[src/rtl/adaptive_filter_pkg.sv]
// adaptive_filter_pkg
//   Shared definitions for the adaptive FIR datapaths (output MAC and weight
//   update). Holds the default word format, accumulator width, output
//   saturation bounds and the output-MAC FSM state encoding.
package adaptive_filter_pkg;

  localparam int WIDTH = 16;  // sample / weight / output word width
  localparam int QP    = 12;  // fractional bits, 1.0 = 1 << QP
  localparam int TAPS  = 8;   // filter length
  localparam int GUARD = 4;   // accumulator guard bits (>= clog2(TAPS))
  localparam int AW    = 3;   // tap / weight address width (clog2(TAPS))

  // Full-precision product plus guard bits: a sum of TAPS products never wraps.
  localparam int ACC_W = 2 * WIDTH + GUARD;

  // Output saturation bounds for the default word width.
  localparam logic signed [WIDTH-1:0] SAT_MAX = {1'b0, {(WIDTH-1){1'b1}}};
  localparam logic signed [WIDTH-1:0] SAT_MIN = {1'b1, {(WIDTH-1){1'b0}}};

  typedef enum logic [1:0] {
    ST_IDLE = 2'd0,
    ST_READ = 2'd1,
    ST_LAST = 2'd2,
    ST_OUT  = 2'd3
  } fir_state_e;

endpackage

[src/rtl/fir_output_mac_round_sat.sv]
// round_sat
//   Combinational conversion of a wide signed accumulator to a WIDTH-bit
//   Q(WIDTH-QP).QP result: add half an LSB (round half toward +inf), shift
//   right arithmetically by QP, then clamp to the signed WIDTH-bit range.
//   Ports:
//     acc_i  ACC_W  signed accumulator value
//     y_o    WIDTH  rounded, saturated result
import adaptive_filter_pkg::*;

module round_sat #(
  parameter int WIDTH = adaptive_filter_pkg::WIDTH,
  parameter int QP    = adaptive_filter_pkg::QP,
  parameter int ACC_W = adaptive_filter_pkg::ACC_W
) (
  input  logic [ACC_W-1:0] acc_i,
  output logic [WIDTH-1:0] y_o
);

  // One extra bit so adding the rounding constant cannot overflow.
  localparam int EXT_W = ACC_W + 1;

  localparam logic signed [EXT_W-1:0] RND =
    {{(EXT_W-QP){1'b0}}, 1'b1, {(QP-1){1'b0}}};
  localparam logic signed [WIDTH-1:0] Y_MAX = {1'b0, {(WIDTH-1){1'b1}}};
  localparam logic signed [WIDTH-1:0] Y_MIN = {1'b1, {(WIDTH-1){1'b0}}};
  localparam logic signed [EXT_W-1:0] MAX_E =
    {{(EXT_W-WIDTH){Y_MAX[WIDTH-1]}}, Y_MAX};
  localparam logic signed [EXT_W-1:0] MIN_E =
    {{(EXT_W-WIDTH){Y_MIN[WIDTH-1]}}, Y_MIN};

  logic signed [EXT_W-1:0] rounded;
  logic signed [EXT_W-1:0] shifted;

  always_comb begin
    rounded = $signed({acc_i[ACC_W-1], acc_i}) + RND;
    shifted = rounded >>> QP;
    if (shifted > MAX_E) begin
      y_o = Y_MAX;
    end else if (shifted < MIN_E) begin
      y_o = Y_MIN;
    end else begin
      y_o = shifted[WIDTH-1:0];
    end
  end

endmodule

[src/rtl/fir_output_mac.sv]
// fir_output_mac
//   Time-multiplexed FIR output stage: y(n) = sum_k w_k * x(n-k), using one
//   multiplier and one accumulator. Weights are read one tap per cycle from an
//   external bank with 1-cycle read latency. The module owns the tap delay
//   line and exposes any tap combinationally for the weight-update datapath.
//   Ports:
//     clk, reset    clock, synchronous active-high reset
//     x_in/x_valid  new sample and its one-cycle strobe
//     w_addr/w_rd_en/w_data  weight bank read port (data valid next cycle)
//     tap_sel/tap_data       delay-line tap read for the update path
//     y_out/y_valid          result (held) and its one-cycle update pulse
//     busy          high while a result is being computed (READ, LAST)
//     overrun       one-cycle pulse, one cycle after a dropped sample
//     dbg_state_o   current FSM state
//
//   Handshake: x_valid is a strobe with no backpressure. A strobe seen in IDLE
//   is accepted; a strobe in any other state is dropped, leaves the delay line
//   untouched, and is reported on overrun the following cycle.
import adaptive_filter_pkg::*;

module fir_output_mac #(
  parameter int WIDTH = adaptive_filter_pkg::WIDTH,
  parameter int QP    = adaptive_filter_pkg::QP,
  parameter int TAPS  = adaptive_filter_pkg::TAPS,
  parameter int GUARD = adaptive_filter_pkg::GUARD,
  parameter int AW    = adaptive_filter_pkg::AW
) (
  input  logic             clk,
  input  logic             reset,
  input  logic [WIDTH-1:0] x_in,
  input  logic             x_valid,
  output logic [AW-1:0]    w_addr,
  output logic             w_rd_en,
  input  logic [WIDTH-1:0] w_data,
  input  logic [AW-1:0]    tap_sel,
  output logic [WIDTH-1:0] tap_data,
  output logic [WIDTH-1:0] y_out,
  output logic             y_valid,
  output logic             busy,
  output logic             overrun,
  output logic [1:0]       dbg_state_o
);

  localparam int           ACC_L  = 2 * WIDTH + GUARD;
  localparam logic [AW-1:0] K_LAST = AW'(TAPS - 1);

  fir_state_e state_q, state_d;
  logic [AW-1:0]     k_q, k_d;
  logic [WIDTH-1:0]  taps_q [TAPS];
  logic [WIDTH-1:0]  x_pipe_q;     // tap value aligned with w_data
  logic              pipe_vld_q;   // x_pipe_q/w_data hold a product to add
  logic [ACC_L-1:0]  acc_q, acc_d;
  logic [WIDTH-1:0]  y_out_q;
  logic              y_valid_q;
  logic              overrun_q;

  logic              accept;
  logic signed [2*WIDTH-1:0] prod;
  logic [ACC_L-1:0]  acc_sum;
  logic [WIDTH-1:0]  y_sat;

  assign accept  = (state_q == ST_IDLE) && x_valid;
  assign prod    = $signed(w_data) * $signed(x_pipe_q);
  assign acc_sum = acc_q + {{GUARD{prod[2*WIDTH-1]}}, prod};

  // The final product is folded in during LAST, so the rounded result of
  // acc_sum is registered on the LAST->OUT edge and is visible in OUT.
  round_sat #(.WIDTH(WIDTH), .QP(QP), .ACC_W(ACC_L)) u_round_sat (
    .acc_i (acc_sum),
    .y_o   (y_sat)
  );

  // State register
  always_ff @(posedge clk) begin
    if (reset) begin
      state_q <= ST_IDLE;
      k_q     <= '0;
    end else begin
      state_q <= state_d;
      k_q     <= k_d;
    end
  end

  // Datapath registers
  always_ff @(posedge clk) begin
    if (reset) begin
      for (int i = 0; i < TAPS; i++) taps_q[i] <= '0;
      x_pipe_q   <= '0;
      pipe_vld_q <= 1'b0;
      acc_q      <= '0;
      y_out_q    <= '0;
      y_valid_q  <= 1'b0;
      overrun_q  <= 1'b0;
    end else begin
      if (accept) begin
        taps_q[0] <= x_in;
        for (int i = 1; i < TAPS; i++) taps_q[i] <= taps_q[i-1];
      end
      acc_q      <= acc_d;
      x_pipe_q   <= (state_q == ST_READ) ? taps_q[k_q] : '0;
      pipe_vld_q <= (state_q == ST_READ);
      y_valid_q  <= (state_q == ST_LAST);
      if (state_q == ST_LAST) y_out_q <= y_sat;
      overrun_q  <= x_valid && (state_q != ST_IDLE);
    end
  end

  always_comb begin
    acc_d = acc_q;
    if (accept) begin
      acc_d = '0;
    end else if (pipe_vld_q) begin
      acc_d = acc_sum;
    end
  end

  // Next-state logic
  always_comb begin
    state_d = state_q;
    k_d     = k_q;
    case (state_q)
      ST_IDLE: begin
        if (x_valid) begin
          state_d = ST_READ;
          k_d     = '0;
        end
      end
      ST_READ: begin
        if (k_q == K_LAST) begin
          state_d = ST_LAST;
        end else begin
          k_d = k_q + 1'b1;
        end
      end
      ST_LAST: state_d = ST_OUT;
      ST_OUT:  state_d = ST_IDLE;
      default: state_d = ST_IDLE;
    endcase
  end

  // Output logic
  always_comb begin
    w_rd_en     = 1'b0;
    w_addr      = '0;
    busy        = 1'b0;
    case (state_q)
      ST_READ: begin
        w_rd_en = 1'b1;
        w_addr  = k_q;
        busy    = 1'b1;
      end
      ST_LAST: busy = 1'b1;
      default: ;
    endcase
    tap_data    = taps_q[tap_sel];
    y_out       = y_out_q;
    y_valid     = y_valid_q;
    overrun     = overrun_q;
    dbg_state_o = state_q;
  end

endmodule

[config.mk]
export PLATFORM = asap7
export DESIGN_NAME = fir_output_mac
export DESIGN_NICKNAME = d
export VERILOG_FILES = /design/src/rtl/adaptive_filter_pkg.sv /design/src/rtl/fir_output_mac_round_sat.sv /design/src/rtl/fir_output_mac.sv
export SDC_FILE = /design/constraint.sdc
export NUM_CORES = 1
export LEC_CHECK = 0
export BUFFER_PORTS_ARGS = -buffer_cell BUFx2_ASAP7_75t_R
export CORE_ASPECT_RATIO = 0.9
export CORE_MARGIN = 1.5
export CORE_UTILIZATION = 40
export CORNER = BC
export CTS_CLUSTER_DIAMETER = 25
export DETAILED_ROUTE_END_ITERATION = 8
export GPL_TIMING_DRIVEN = 0
export PLACE_DENSITY = 0.65
export SYNTH_ARGS = -nofsm -noshare
export SYNTH_HDL_FRONTEND = slang
export SYNTH_SLANG_ARGS = --single-unit
[constraint.sdc]
# times in ps, capacitances in fF
create_clock -name clk -period 1360 [get_ports clk]
set_input_delay 136 -clock clk [delete_from_list [all_inputs] [get_ports clk]]
set_output_delay 136 -clock clk [all_outputs]
set_load 0.5 [all_outputs]
==> summary.md, run 1 <==
| Metric | Value |
|---|---|
| Area inside the core boundary | `between 800 and 900 um^2` |
| Syn_area_per_cell | `roughly 0.11 um^2` |
| Cell Count Post-Placement | `roughly 3,300` |
| Final count of negative-setup-slack endpoints | `0` |
| Clock transition time at the flip-flop clock pins of the worst setup and hold paths | `about 14 ps` |
| Number of buffers added by the clock tree synthesis step | `12` |
| Ratio of cells with drive above 1 in the final layout | `between 40% and 50%` |
| Post-CTS setup buffer count | `0` |
| Critical-path maximum fanout | `10` |
| Worst hold-check slack | `42.8 ps` |
| Ports | `79` |
| CP endpoint | `y_out[12]` |
| Std-Cell Rows | `102` |
| Maximum vdd ir drop | `around 0.0012 V` |
| Nets in the synthesized netlist | `approximately 3,300` |
| First-pass DRT Iterations | `6` |
| Flops & latches, synth | `approximately 200` |
| TritonCTS clock tree | `built` |
| Most frequent cell on the critical path | `FAx1_ASAP7_75t_R` |
| Cts repair resizes | `0` |
| Setup repair after global routing missed its margin | `no` |
| Warnings from Yosys | `1` |
| Layout Cells excl Fill | `roughly 3,300` |
| Cell at the slowest stage of the critical path | `FAx1_ASAP7_75t_R` |
| Max Freq | `875 MHz` |
| Global-route wire length before repair | `~13,000 um` |
| Post-synth cell types | `46` |
| Max Cap Viol | `0` |
| Worst Clk Skew | `9.00 ps` |
| Share of flip-flops with an asynchronous set or reset | `0%` |
| Class of the most critical setup path | `in2reg` |
| # port buffers | `62` |
| M3 routed WL | `slightly below 4000 um` |
| Final Critical Period | `about 1100 ps` |
| Largest buffer count on any clock path | `3` |
| Crit path largest cell delay | `81 ps` |
| Data arrival time at the worst-slack endpoint | `between 1000 and 1500 ps` |
| Placed inst area | `356 um^2` |
| DRT antenna net count | `0` |
| Length in cells of the worst reg-to-reg path | `32` |
| Cell area after synthesis | `between 300 and 400 um^2` |
| M4 routed wirelength | `993 um` |
| End of the worst register-to-register path | `y_out[12]` |
| Relative slew slack | `between 50% and 60%` |
| Total number of H-tree levels | `1` |
| Area used by sequential logic in the layout | `roughly 59 um^2` |
| Clock sink total | `about 200` |
| Worst-skew pair later-pin latency | `67 ps` |
| Synth Instances | `2,995` |
| Routed wire length | `8550 um` |
| Die W | `roughly 34 um` |
| Sort of element at the end of the critical path | `flop` |
| Overflow left after global routing | `0` |
| Type of the worst min-delay path | `reg2reg` |
| Sum of negative setup slack | `0 ps` |
| CTS root buf | `BUFx8_ASAP7_75t_R` |
| Post-route clock period utilization | `84.0%` |
| M2 layer wirelength in the final routing | `3570 um` |
| Worst R2R Setup Slack | `around 270 ps` |
| Power consumption | `~0.98 mW` |
| Detailed placement HPWL | `7020 um` |
| Kind of start point of the critical path | `input pin` |
| PD cells | `roughly 2700 nW/um^2` |
| Count of filler cells inserted in the layout | `4,405` |
| Setup Slack @ Placement | `between 150 and 200 ps` |
| Final Max Tran Viols | `0` |
| Vias | `25,800` |
| Leading register cell type out of synthesis | `DFFHQNx1_ASAP7_75t_R` |
| Initial standard-cell utilization of the core | `approximately 40%` |
| Die Y-Extent | `30.8 um` |
| Count of endpoints failing hold in the final timing report | `0` |
| CTS Hold Bufs | `0` |
| Area of the die | `~1000 um^2` |
| Signed area change from the synthesized netlist to the final layout | `5.13%` |
| Vias per cell | `7.75` |
| GR Util All Layers | `a little under a tenth` |
| Via count of the first global-routing pass | `between 20,000 and 25,000` |
| Status | `finished, final reports clean` |
| Final GP Congestion | `0.611` |
| Layout net count | `roughly 3,300` |
| Core Util, Final | `42.5%` |
| Ant. Diodes | `0` |
| Maximum number of pins on one net before global-route repair | `28` |
| Worst flop-to-flop path startpoint | `x_pipe_q[6]` |
| Final WS setup | `around 220 ps` |
| 1st-iter DRT viols | `around 700` |
| Combined area of the multi-input logic cells | `about 250 um^2` |
| Static leakage | `about 270 nW` |
| Origin of the worst setup path | `w_data[0]` |
| Post-synthesis sequential area ratio | `about 17%` |
| Worst-Margin Slew | `134 ps` |
| Critical path required time | `between 1000 and 1500 ps` |
| DRC viols | `0` |
| Detailed-route wire length per cell | `about 2.6 um` |
| Post-Layout Inst Area | `between 300 and 400 um^2` |
==> layout by cell type, fill, tap and decap left out, drive strengths merged, types with 28 or more instances in the layout <==
cell type	n
INV	535
NAND2	329
OA211	295
BUF	261
AND2	251
FA	235
DFFHQN	204
XNOR2	130
NOR2	96
AO21	95
OR3	88
OR2	84
AND3	79
XOR2	75
MAJ	62
OA21	60
OAI21	28
==> worst min path at each step <==
stage,start,to,slack [ps],cells after the start
after global placement,y_out[7],y_out[7],43,1
after CTS,y_out[5],y_out[5],43,1
after global routing,y_out[5],y_out[5],45,1
after floorplan,y_out[0],y_out[0],41,1
after detailed placement,y_out[11],y_out[11],43,1
final,y_out[5],y_out[5],43,1
==> kinds of logic after synthesis <==
kind of cell | after synthesis | share of synthesized area (%)
AND/OR/NAND/NOR | 991 | 25.7
buffers and inverters | 716 | 10.8
AO/OA/AOI/OAI | 582 | 20.3
adder cells (fa/ha/maj) | 297 | 16.3
XOR/XNOR | 205 | 9.58
flip-flops | 204 | 17.3
==> report_power, final <==
group	leakage, nW	internal, mW	total [mW]	switching, mW
Clock	5.24	0.104	0.193	0.0889
Combinational	230	0.237	0.507	0.269
Sequential	33.2	0.260	0.283	0.0233
==> critical path: cells and delay by family <==
family	cells	cell delay [ps]
fa+ha+maj	9	428
buf+inv	7	163
compound gates	6	123
xor+xnor	2	66
simple gates	10	257
==> flip-flops by register name, indices dropped and copies added (netlist names) <==
register,flops
acc_q,36
dbg_state_o,2
k_q,3
overrun,1
pipe_vld_q,1
taps_q,128
x_pipe_q,16
y_out,16
y_valid,1
==> layout make-up <==
type	count	area share [%]
repair buffers	62	1.25
multi-input cells	2075	68.4
plain buffers	182	3.78
well taps	256	2.07
flip-flops and latches	204	16.5
inverters	534	6.50
clock buffers	17	1.35
clock inverters	3	0.214
==> synthesized netlist by cell type, types with 62 or more instances <==
cell type             number  area [um^2]
INVx1_ASAP7_75t_R        527         23.1
NAND2x1_ASAP7_75t_R      329         28.8
OA211x2_ASAP7_75t_R      295         34.4
AND2x2_ASAP7_75t_R       251         22.0
FAx1_ASAP7_75t_R         235         48.0
DFFHQNx1_ASAP7_75t_R     204         59.5
BUFx2_ASAP7_75t_R        174         12.7
XNOR2x2_ASAP7_75t_R      126         20.2
NOR2x1_ASAP7_75t_R        96         8.40
AO21x1_ASAP7_75t_R        93         8.14
OR3x1_ASAP7_75t_R         87         7.61
OR2x2_ASAP7_75t_R         84         7.35
AND3x1_ASAP7_75t_R        78         6.82
XOR2x2_ASAP7_75t_R        75         12.0
MAJx2_ASAP7_75t_R         62         8.14
==> routing by layer <==
layer / vias up / part of all wire [%] / track usage (%)
M7: - / 0 / 0
M6: 0 / 0.035 / 0
M5: 6 / 1.6 / 0.850
M4: 138 / 12 / 2.23
M3: 1711 / 45 / 17.7
M2: 14700 / 42 / 25.7
M1: 9315 / - / -
No activity file was read; power rests on OpenSTA's default activity.
==> run 2, diff against run 1 <==
--- a/config.mk
+++ b/config.mk
@@ -13,7 +13,7 @@
 export CTS_CLUSTER_DIAMETER = 25
 export DETAILED_ROUTE_END_ITERATION = 8
 export GPL_TIMING_DRIVEN = 0
-export PLACE_DENSITY = 0.65
+export PLACE_DENSITY = 0.67
 export SYNTH_ARGS = -nofsm -noshare
 export SYNTH_HDL_FRONTEND = slang
 export SYNTH_SLANG_ARGS = --single-unit
==> constraint.sdc (replaced) <==
# times in ps, capacitances in fF
create_clock -name clk -period 1015 [get_ports clk]
set_input_delay 101.5 -clock clk [delete_from_list [all_inputs] [get_ports clk]]
set_output_delay 101.5 -clock clk [all_outputs]
set_load 0.5 [all_outputs]
==> run 2 against run 1 <==
Effect of this change:
- via count about the same
- largest cell class unchanged
- utilization increased by 0.23 points
- worst hold slack improved by 0.98 ps
- critical endpoint is now y_out[10]
- critical path type is now reg2reg
==> summary.md, run 2 (same netlist as run 1, synthesis figures left out) <==
| Metric | Value |
|---|---|
| Overflow left after global routing | `0` |
| Leading cell type in the layout, fill and taps excluded | `INVx1_ASAP7_75t_R` |
| Most flop-heavy register | `taps_q` |
| Relative slew slack | `56.1%` |
| Area inside the core boundary | `851 um^2` |
| DRT antenna net count | `0` |
| M3 routed WL | `a little under 4000 um` |
| Final Critical Period | `approximately 980 ps` |
| Maximum number of pins on one net before global-route repair | `28` |
| Number of buffers added by the clock tree synthesis step | `12` |
| DRC viols | `0` |
| Max Freq | `around 1000 MHz` |
| Worst Clk Skew | `5.40 ps` |
| PD cells | `~3600 nW/um^2` |
| Flip-flop count of the largest register after layout | `128` |
| # port buffers | `62` |
| TritonCTS clock tree | `built` |
| Setup repair after global routing missed its margin | `no` |
| CTS root buf | `BUFx8_ASAP7_75t_R` |
| Power consumption | `~1.3 mW` |
| Global-route wire length before repair | `between 10,000 and 15,000 um` |
| Final GP Congestion | `0.620` |
| M2 layer wirelength in the final routing | `about 3400 um` |
| Ports | `79` |
| Worst-skew pair later-pin latency | `between 60 and 70 ps` |
| Count of endpoints failing hold in the final timing report | `0` |
| Detailed placement HPWL | `7020 um` |
| Total number of H-tree levels | `1` |
| GR Util All Layers | `around a tenth` |
| Setup Slack @ Placement | `-113 ps` |
| Ant. Diodes | `0` |
| Std-Cell Rows | `a little over 100` |
| Detailed-route wire length per cell | `about 2.5 um` |
| First-pass DRT Iterations | `6` |
| Max Cap Viol | `0` |
| Largest buffer count on any clock path | `3` |
| 1st-iter DRT viols | `around 680` |
| Crit path largest cell delay | `83 ps` |
| Static leakage | `272 nW` |
| Routed wire length | `around 8500 um` |
| Largest registers in the final layout | `taps_q x128, acc_q x36` |
| Die Y-Extent | `30.8 um` |
| Signed area change from the synthesized netlist to the final layout | `5.70%` |
| Layout net count | `3,366` |
| Kind of start point of the critical path | `flop` |
| Placed inst area | `approximately 360 um^2` |
| Initial standard-cell utilization of the core | `roughly two fifths` |
| Commonest cells after routing, fill and taps aside | `526 x INVx1_ASAP7_75t_R, 329 x NAND2x1_ASAP7_75t_R, 295 x OA211x2_ASAP7_75t_R` |
| Post-Layout Inst Area | `roughly 360 um^2` |
| Final count of negative-setup-slack endpoints | `0` |
| Area of the die | `1040 um^2` |
| Cell Count Post-Placement | `roughly 3,300` |
| Clock sink total | `204` |
| Critical-path maximum fanout | `10` |
| Vias per cell | `about 7.7` |
| Type of the worst min-delay path | `reg2reg` |
| Data arrival time at the worst-slack endpoint | `1029 ps` |
| Final WS setup | `34.9 ps` |
| Status | `finished, final reports clean` |
| Final Max Tran Viols | `0` |
| Worst-Margin Slew | `~140 ps` |
| Layout Cells excl Fill | `3,355` |
| Die W | `between 30 and 40 um` |
| Cell at the slowest stage of the critical path | `FAx1_ASAP7_75t_R` |
| Sort of element at the end of the critical path | `flop` |
| M4 routed wirelength | `between 1000 and 1500 um` |
| Core Util, Final | `between 40% and 50%` |
| Via count of the first global-routing pass | `about 23,000` |
| Ratio of cells with drive above 1 in the final layout | `about 41%` |
| Critical path required time | `roughly 1100 ps` |
| Vias | `between 20,000 and 30,000` |
| Post-route clock period utilization | `96.6%` |
| Maximum vdd ir drop | `0.00157 V` |
| Clock transition time at the flip-flop clock pins of the worst setup and hold paths | `~15 ps` |
| Class of the most critical setup path | `reg2reg` |
## run 2: changes by cell type in the layout (fill, tap and decap cells not counted), moves of 2 or more
cell / change
BUFx12_ASAP7_75t_R: -2
BUFx12f_ASAP7_75t_R: +3
BUFx2_ASAP7_75t_R: -9
BUFx3_ASAP7_75t_R: +25
BUFx6f_ASAP7_75t_R: +3
INVx3_ASAP7_75t_R: +3
## run 2: metal layers
layer	vias up	track usage, %	part of all wire (%)
M1	9355	-	-
M5	4	0.643	1.2
M3	1806	18.1	46
M7	-	0	0
M2	14600	24.9	40
M6	0	0	0.047
M4	113	2.88	13
## run 2: layout make-up
| type | count | area, um^2 |
|---|---|---|
| Sequential cell | 204 | 59.5 |
| Clock inverter | 4 | 0.321 |
| Buffer | 182 | 14.5 |
| Clock buffer | 16 | 4.40 |
| Multi-Input combinational cell | 2075 | 247 |
| Fill cell | 4479 | 487 |
| Timing Repair Buffer | 84 | 6.44 |
| Inverter | 534 | 23.5 |
| Tap cell | 256 | 7.46 |
## run 2: worst paths after layout
check	depth (start not counted)	slack, ps	endpoint	from
worst min register to register	1	44	y_out[11]	y_out[11]
worst max-delay path	33	35	y_out[10]	x_pipe_q[8]
worst max register to register	33	35	y_out[10]	x_pipe_q[8]
worst min-delay path	1	44	y_out[11]	y_out[11]
## run 2: repair_timing
item                                   CTS  global route
setup buffers                            7            15
hold buffers                             0             0
cloned                                   0             0
resized for setup                        0             4
endpoints found under the hold margin    0             0
pin swaps                                4            12
setup endpoints to repair               16            15
## run 2: critical path, delay by kind of cell, from the launching register on
| family | cells | cell delay, ps |
|---|---|---|
| buffers and inverters | 8 | 161 |
| adder cells (fa/ha/maj) | 6 | 237 |
| AND/OR/NAND/NOR | 6 | 157 |
| flip-flops | 1 | 55 |
| XOR/XNOR | 4 | 124 |
| AO/OA/AOI/OAI | 9 | 217 |
## run 2: per-stage QoR
| stage | TNS, ps | hold WS, ps |
|---|---|---|
| CTS | 0 | 43.6 |
| detailed placement | -1743 | 43.3 |
| global placement | -1633 | 42.5 |
| global route | 0 | 45.5 |
| finish | 0 | 43.8 |
| floorplan | 0 | 40.6 |
## run 2: report_power, final
| group | internal [mW] | total, mW | switching (mW) |
|---|---|---|---|
| registers | 0.349 | 0.380 | 0.0310 |
| logic | 0.325 | 0.688 | 0.362 |
| clock network | 0.123 | 0.237 | 0.114 |
| total | 0.797 | 1.30 | 0.507 |
==> run 3, diff against run 2 <==
==> constraint.sdc (replaced) <==
# times in ps, capacitances in fF
create_clock -name clk -period 870 [get_ports clk]
set_input_delay 87 -clock clk [delete_from_list [all_inputs] [get_ports clk]]
set_output_delay 87 -clock clk [all_outputs]
set_load 0.5 [all_outputs]
==> run 3 against run 2 <==
Effect of this change:
- register-to-register slack worse by 92 ps
- the run now ends with setup timing unresolved
- clock skew is 3.0 ps higher
- non-clock buffer count is 60 higher
- die area stayed put
- critical path depth is 5 higher
- sequential share of layout area is 0.28 points lower
- setup slack worse by 95 ps
- power is 19% higher
- first-iteration DRC count is 10% lower
- worst hold slack worse by 0.54 ps
- utilization is 0.77 points higher
==> summary.md, run 3 (same netlist as run 1, synthesis figures left out) <==
| Metric | Value |
|---|---|
| Status | `finished, violations left` |
| Failing checks | `setup timing` |
| Ant. Diodes | `0` |
| Flip-flop count of the largest register after layout | `approximately 130` |
| Static leakage | `roughly 280 nW` |
| Post-route clock period utilization | `107%` |
| Count of endpoints failing hold in the final timing report | `0` |
| DRC viols | `0` |
| Commonest cells after routing, fill and taps aside | `519 x INVx1_ASAP7_75t_R, 328 x NAND2x1_ASAP7_75t_R, 295 x OA211x2_ASAP7_75t_R` |
| Clock sink total | `a little over 200` |
| Crit path largest cell delay | `40 ps` |
| Std-Cell Rows | `about 100` |
| Worst hold-check slack | `43.3 ps` |
| Ratio of cells with drive above 1 in the final layout | `between 40% and 50%` |
| Area of the die | `around 1000 um^2` |
| Total number of H-tree levels | `1` |
| Class of the most critical setup path | `in2reg` |
| Global-route wire length before repair | `about 13,000 um` |
| CTS Hold Bufs | `0` |
| DRT antenna net count | `0` |
| Relative slew slack | `between 50 and 60%` |
| Final count of negative-setup-slack endpoints | `16` |
| Vias | `roughly 26,000` |
| Signed area change from the synthesized netlist to the final layout | `7.61%` |
| Worst flop-to-flop path startpoint | `x_pipe_q[5]` |
| Overflow left after global routing | `0` |
| Ports | `79` |
| Most flop-heavy register | `taps_q` |
| First-pass DRT Iterations | `4` |
| Max Freq | `between 1000 and 1500 MHz` |
| Detailed placement HPWL | `6980 um` |
| Detailed-route wire length per cell | `approximately 2.5 um` |
| Type of the worst min-delay path | `reg2reg` |
| Max Cap Viol | `0` |
| Worst-Margin Slew | `roughly 130 ps` |
| Final Critical Period | `930 ps` |
| Power consumption | `between 1.5 and 2 mW` |
| Initial standard-cell utilization of the core | `40.4%` |
| Die W | `about 34 um` |
| Final WS setup | `-60.1 ps` |
| Most frequent cell on the critical path | `FAx1_ASAP7_75t_R` |
| Critical path required time | `around 900 ps` |
| Worst Path Buf+Inv | `6` |
| Vias per cell | `about 7.6` |
| Leading cell type in the layout, fill and taps excluded | `INVx1_ASAP7_75t_R` |
| End of the worst register-to-register path | `y_out[12]` |
| Length in cells of the worst reg-to-reg path | `36` |
| Worst min-delay path endpoint | `y_out[9]` |
| PD cells | `4190 nW/um^2` |
| Largest buffer count on any clock path | `3` |
| Worst-skew pair later-pin latency | `between 60 and 70 ps` |
| Die Y-Extent | `~31 um` |
| Via count of the first global-routing pass | `roughly 24,000` |
| Maximum number of pins on one net before global-route repair | `29` |
| Sort of element at the end of the critical path | `flop` |
| Final GP Congestion | `0.612` |
| # port buffers | `between 60 and 70` |
| Kind of start point of the critical path | `input pin` |
| Maximum vdd ir drop | `approximately 0.0018 V` |
| Hold Path Origin | `y_out[9]` |
| Final Max Tran Viols | `0` |
| Top Family by Delay on Critical Path | `compound AO/OA/AOI/OAI gates` |
| Worst R2R Setup Slack | `-57 ps` |
| Number of buffers added by the clock tree synthesis step | `12` |
| Critical-path maximum fanout | `10` |
| Worst Clk Skew | `8.37 ps` |
| Routed wire length | `~8500 um` |
| Worst Hold Path Cells | `1` |
| CTS root buf | `BUFx8_ASAP7_75t_R` |
| Clock transition time at the flip-flop clock pins of the worst setup and hold paths | `between 10 and 15 ps` |
| Data arrival time at the worst-slack endpoint | `about 980 ps` |
| Layout net count | `roughly 3,400` |
| Setup repair after global routing missed its margin | `yes` |
| 1st-iter DRT viols | `about 610` |
| TritonCTS clock tree | `built` |
| Cell at the slowest stage of the critical path | `FAx1_ASAP7_75t_R` |
| Largest registers in the final layout | `taps_q x128, acc_q x36` |
| Area inside the core boundary | `851 um^2` |
| GR Util All Layers | `between 9 and 10%` |
==> run 3: area by class of cell <==
| type | count | area (um^2) |
|---|---|---|
| Sequential cell | 204 | 59.5 |
| Fill cell | 4466 | 481 |
| Clock buffer | 15 | 4.08 |
| Buffer | 181 | 14.8 |
| Clock inverter | 5 | 0.816 |
| Tap cell | 256 | 7.46 |
| Timing Repair Buffer | 145 | 12.0 |
| Multi-Input combinational cell | 2075 | 248 |
| Inverter | 534 | 23.8 |
==> run 3: worst max-delay path by stage <==
stage                startpoint        end  slack [ps]  cells past startpoint
finish                w_data[1]  y_out[12]         -60                     38
global route        x_pipe_q[1]   y_out[2]         -91                     38
CTS                 x_pipe_q[2]  y_out[13]         -54                     38
detailed placement    w_data[1]   y_out[8]        -239                     35
global placement      w_data[1]   y_out[8]        -237                     35
floorplan             w_data[0]   y_out[1]        -128                     35
==> run 3: per-stage QoR <==
stage / worst slack (ps) / TNS [ps] / std cells / util (%) / cell area, um^2
after floorplan: -128 / -2110 / 2995 / - / 345
after global placement: -237 / -5289 / 3313 / 41.9 / 357
after detailed placement: -239 / -5363 / 3313 / 41.9 / 357
after CTS: -53.9 / -758 / 3396 / 43.3 / 368
after global routing: -91.2 / -1329 / 3415 / 43.5 / 370
final: -60.1 / -843 / 3415 / 43.5 / 370
==> run 3: layer usage <==
metal / GRT usage, % / vias to the layer above / routed length, um
M4: 2.42 / 106 / 1110
M5: 0.594 / 4 / 93
M2: 25.3 / 14700 / 3360
M1: - / 9475 / -
M7: 0 / - / 0
M6: 0 / 0 / 3
M3: 18.4 / 1746 / 3960
==> run 3: timing repair <==
item | 4_1_cts | 5_1_grt
setup endpoints to repair | 29 | 18
cloned | 1 | 0
pin swaps | 60 | 39
resized for setup | 39 | 5
setup buffers | 63 | 19
==> run 3: power by group <==
part / total [mW] / switching, mW / internal [mW]
registers: 0.443 / 0.0364 / 0.406
clock network: 0.278 / 0.141 / 0.137
logic: 0.828 / 0.428 / 0.400
==> run 3: worst reg2reg max path, delay by kind of cell (launching register included) <==
kind / cells / stage delay [ps]
AOI/OAI and AO/OA: 12 / 279
DFF: 1 / 37
and+or+nand+nor: 7 / 157
adders and majority gates: 6 / 193
buffers and inverters: 7 / 127
xor gates and xnor gates: 4 / 116
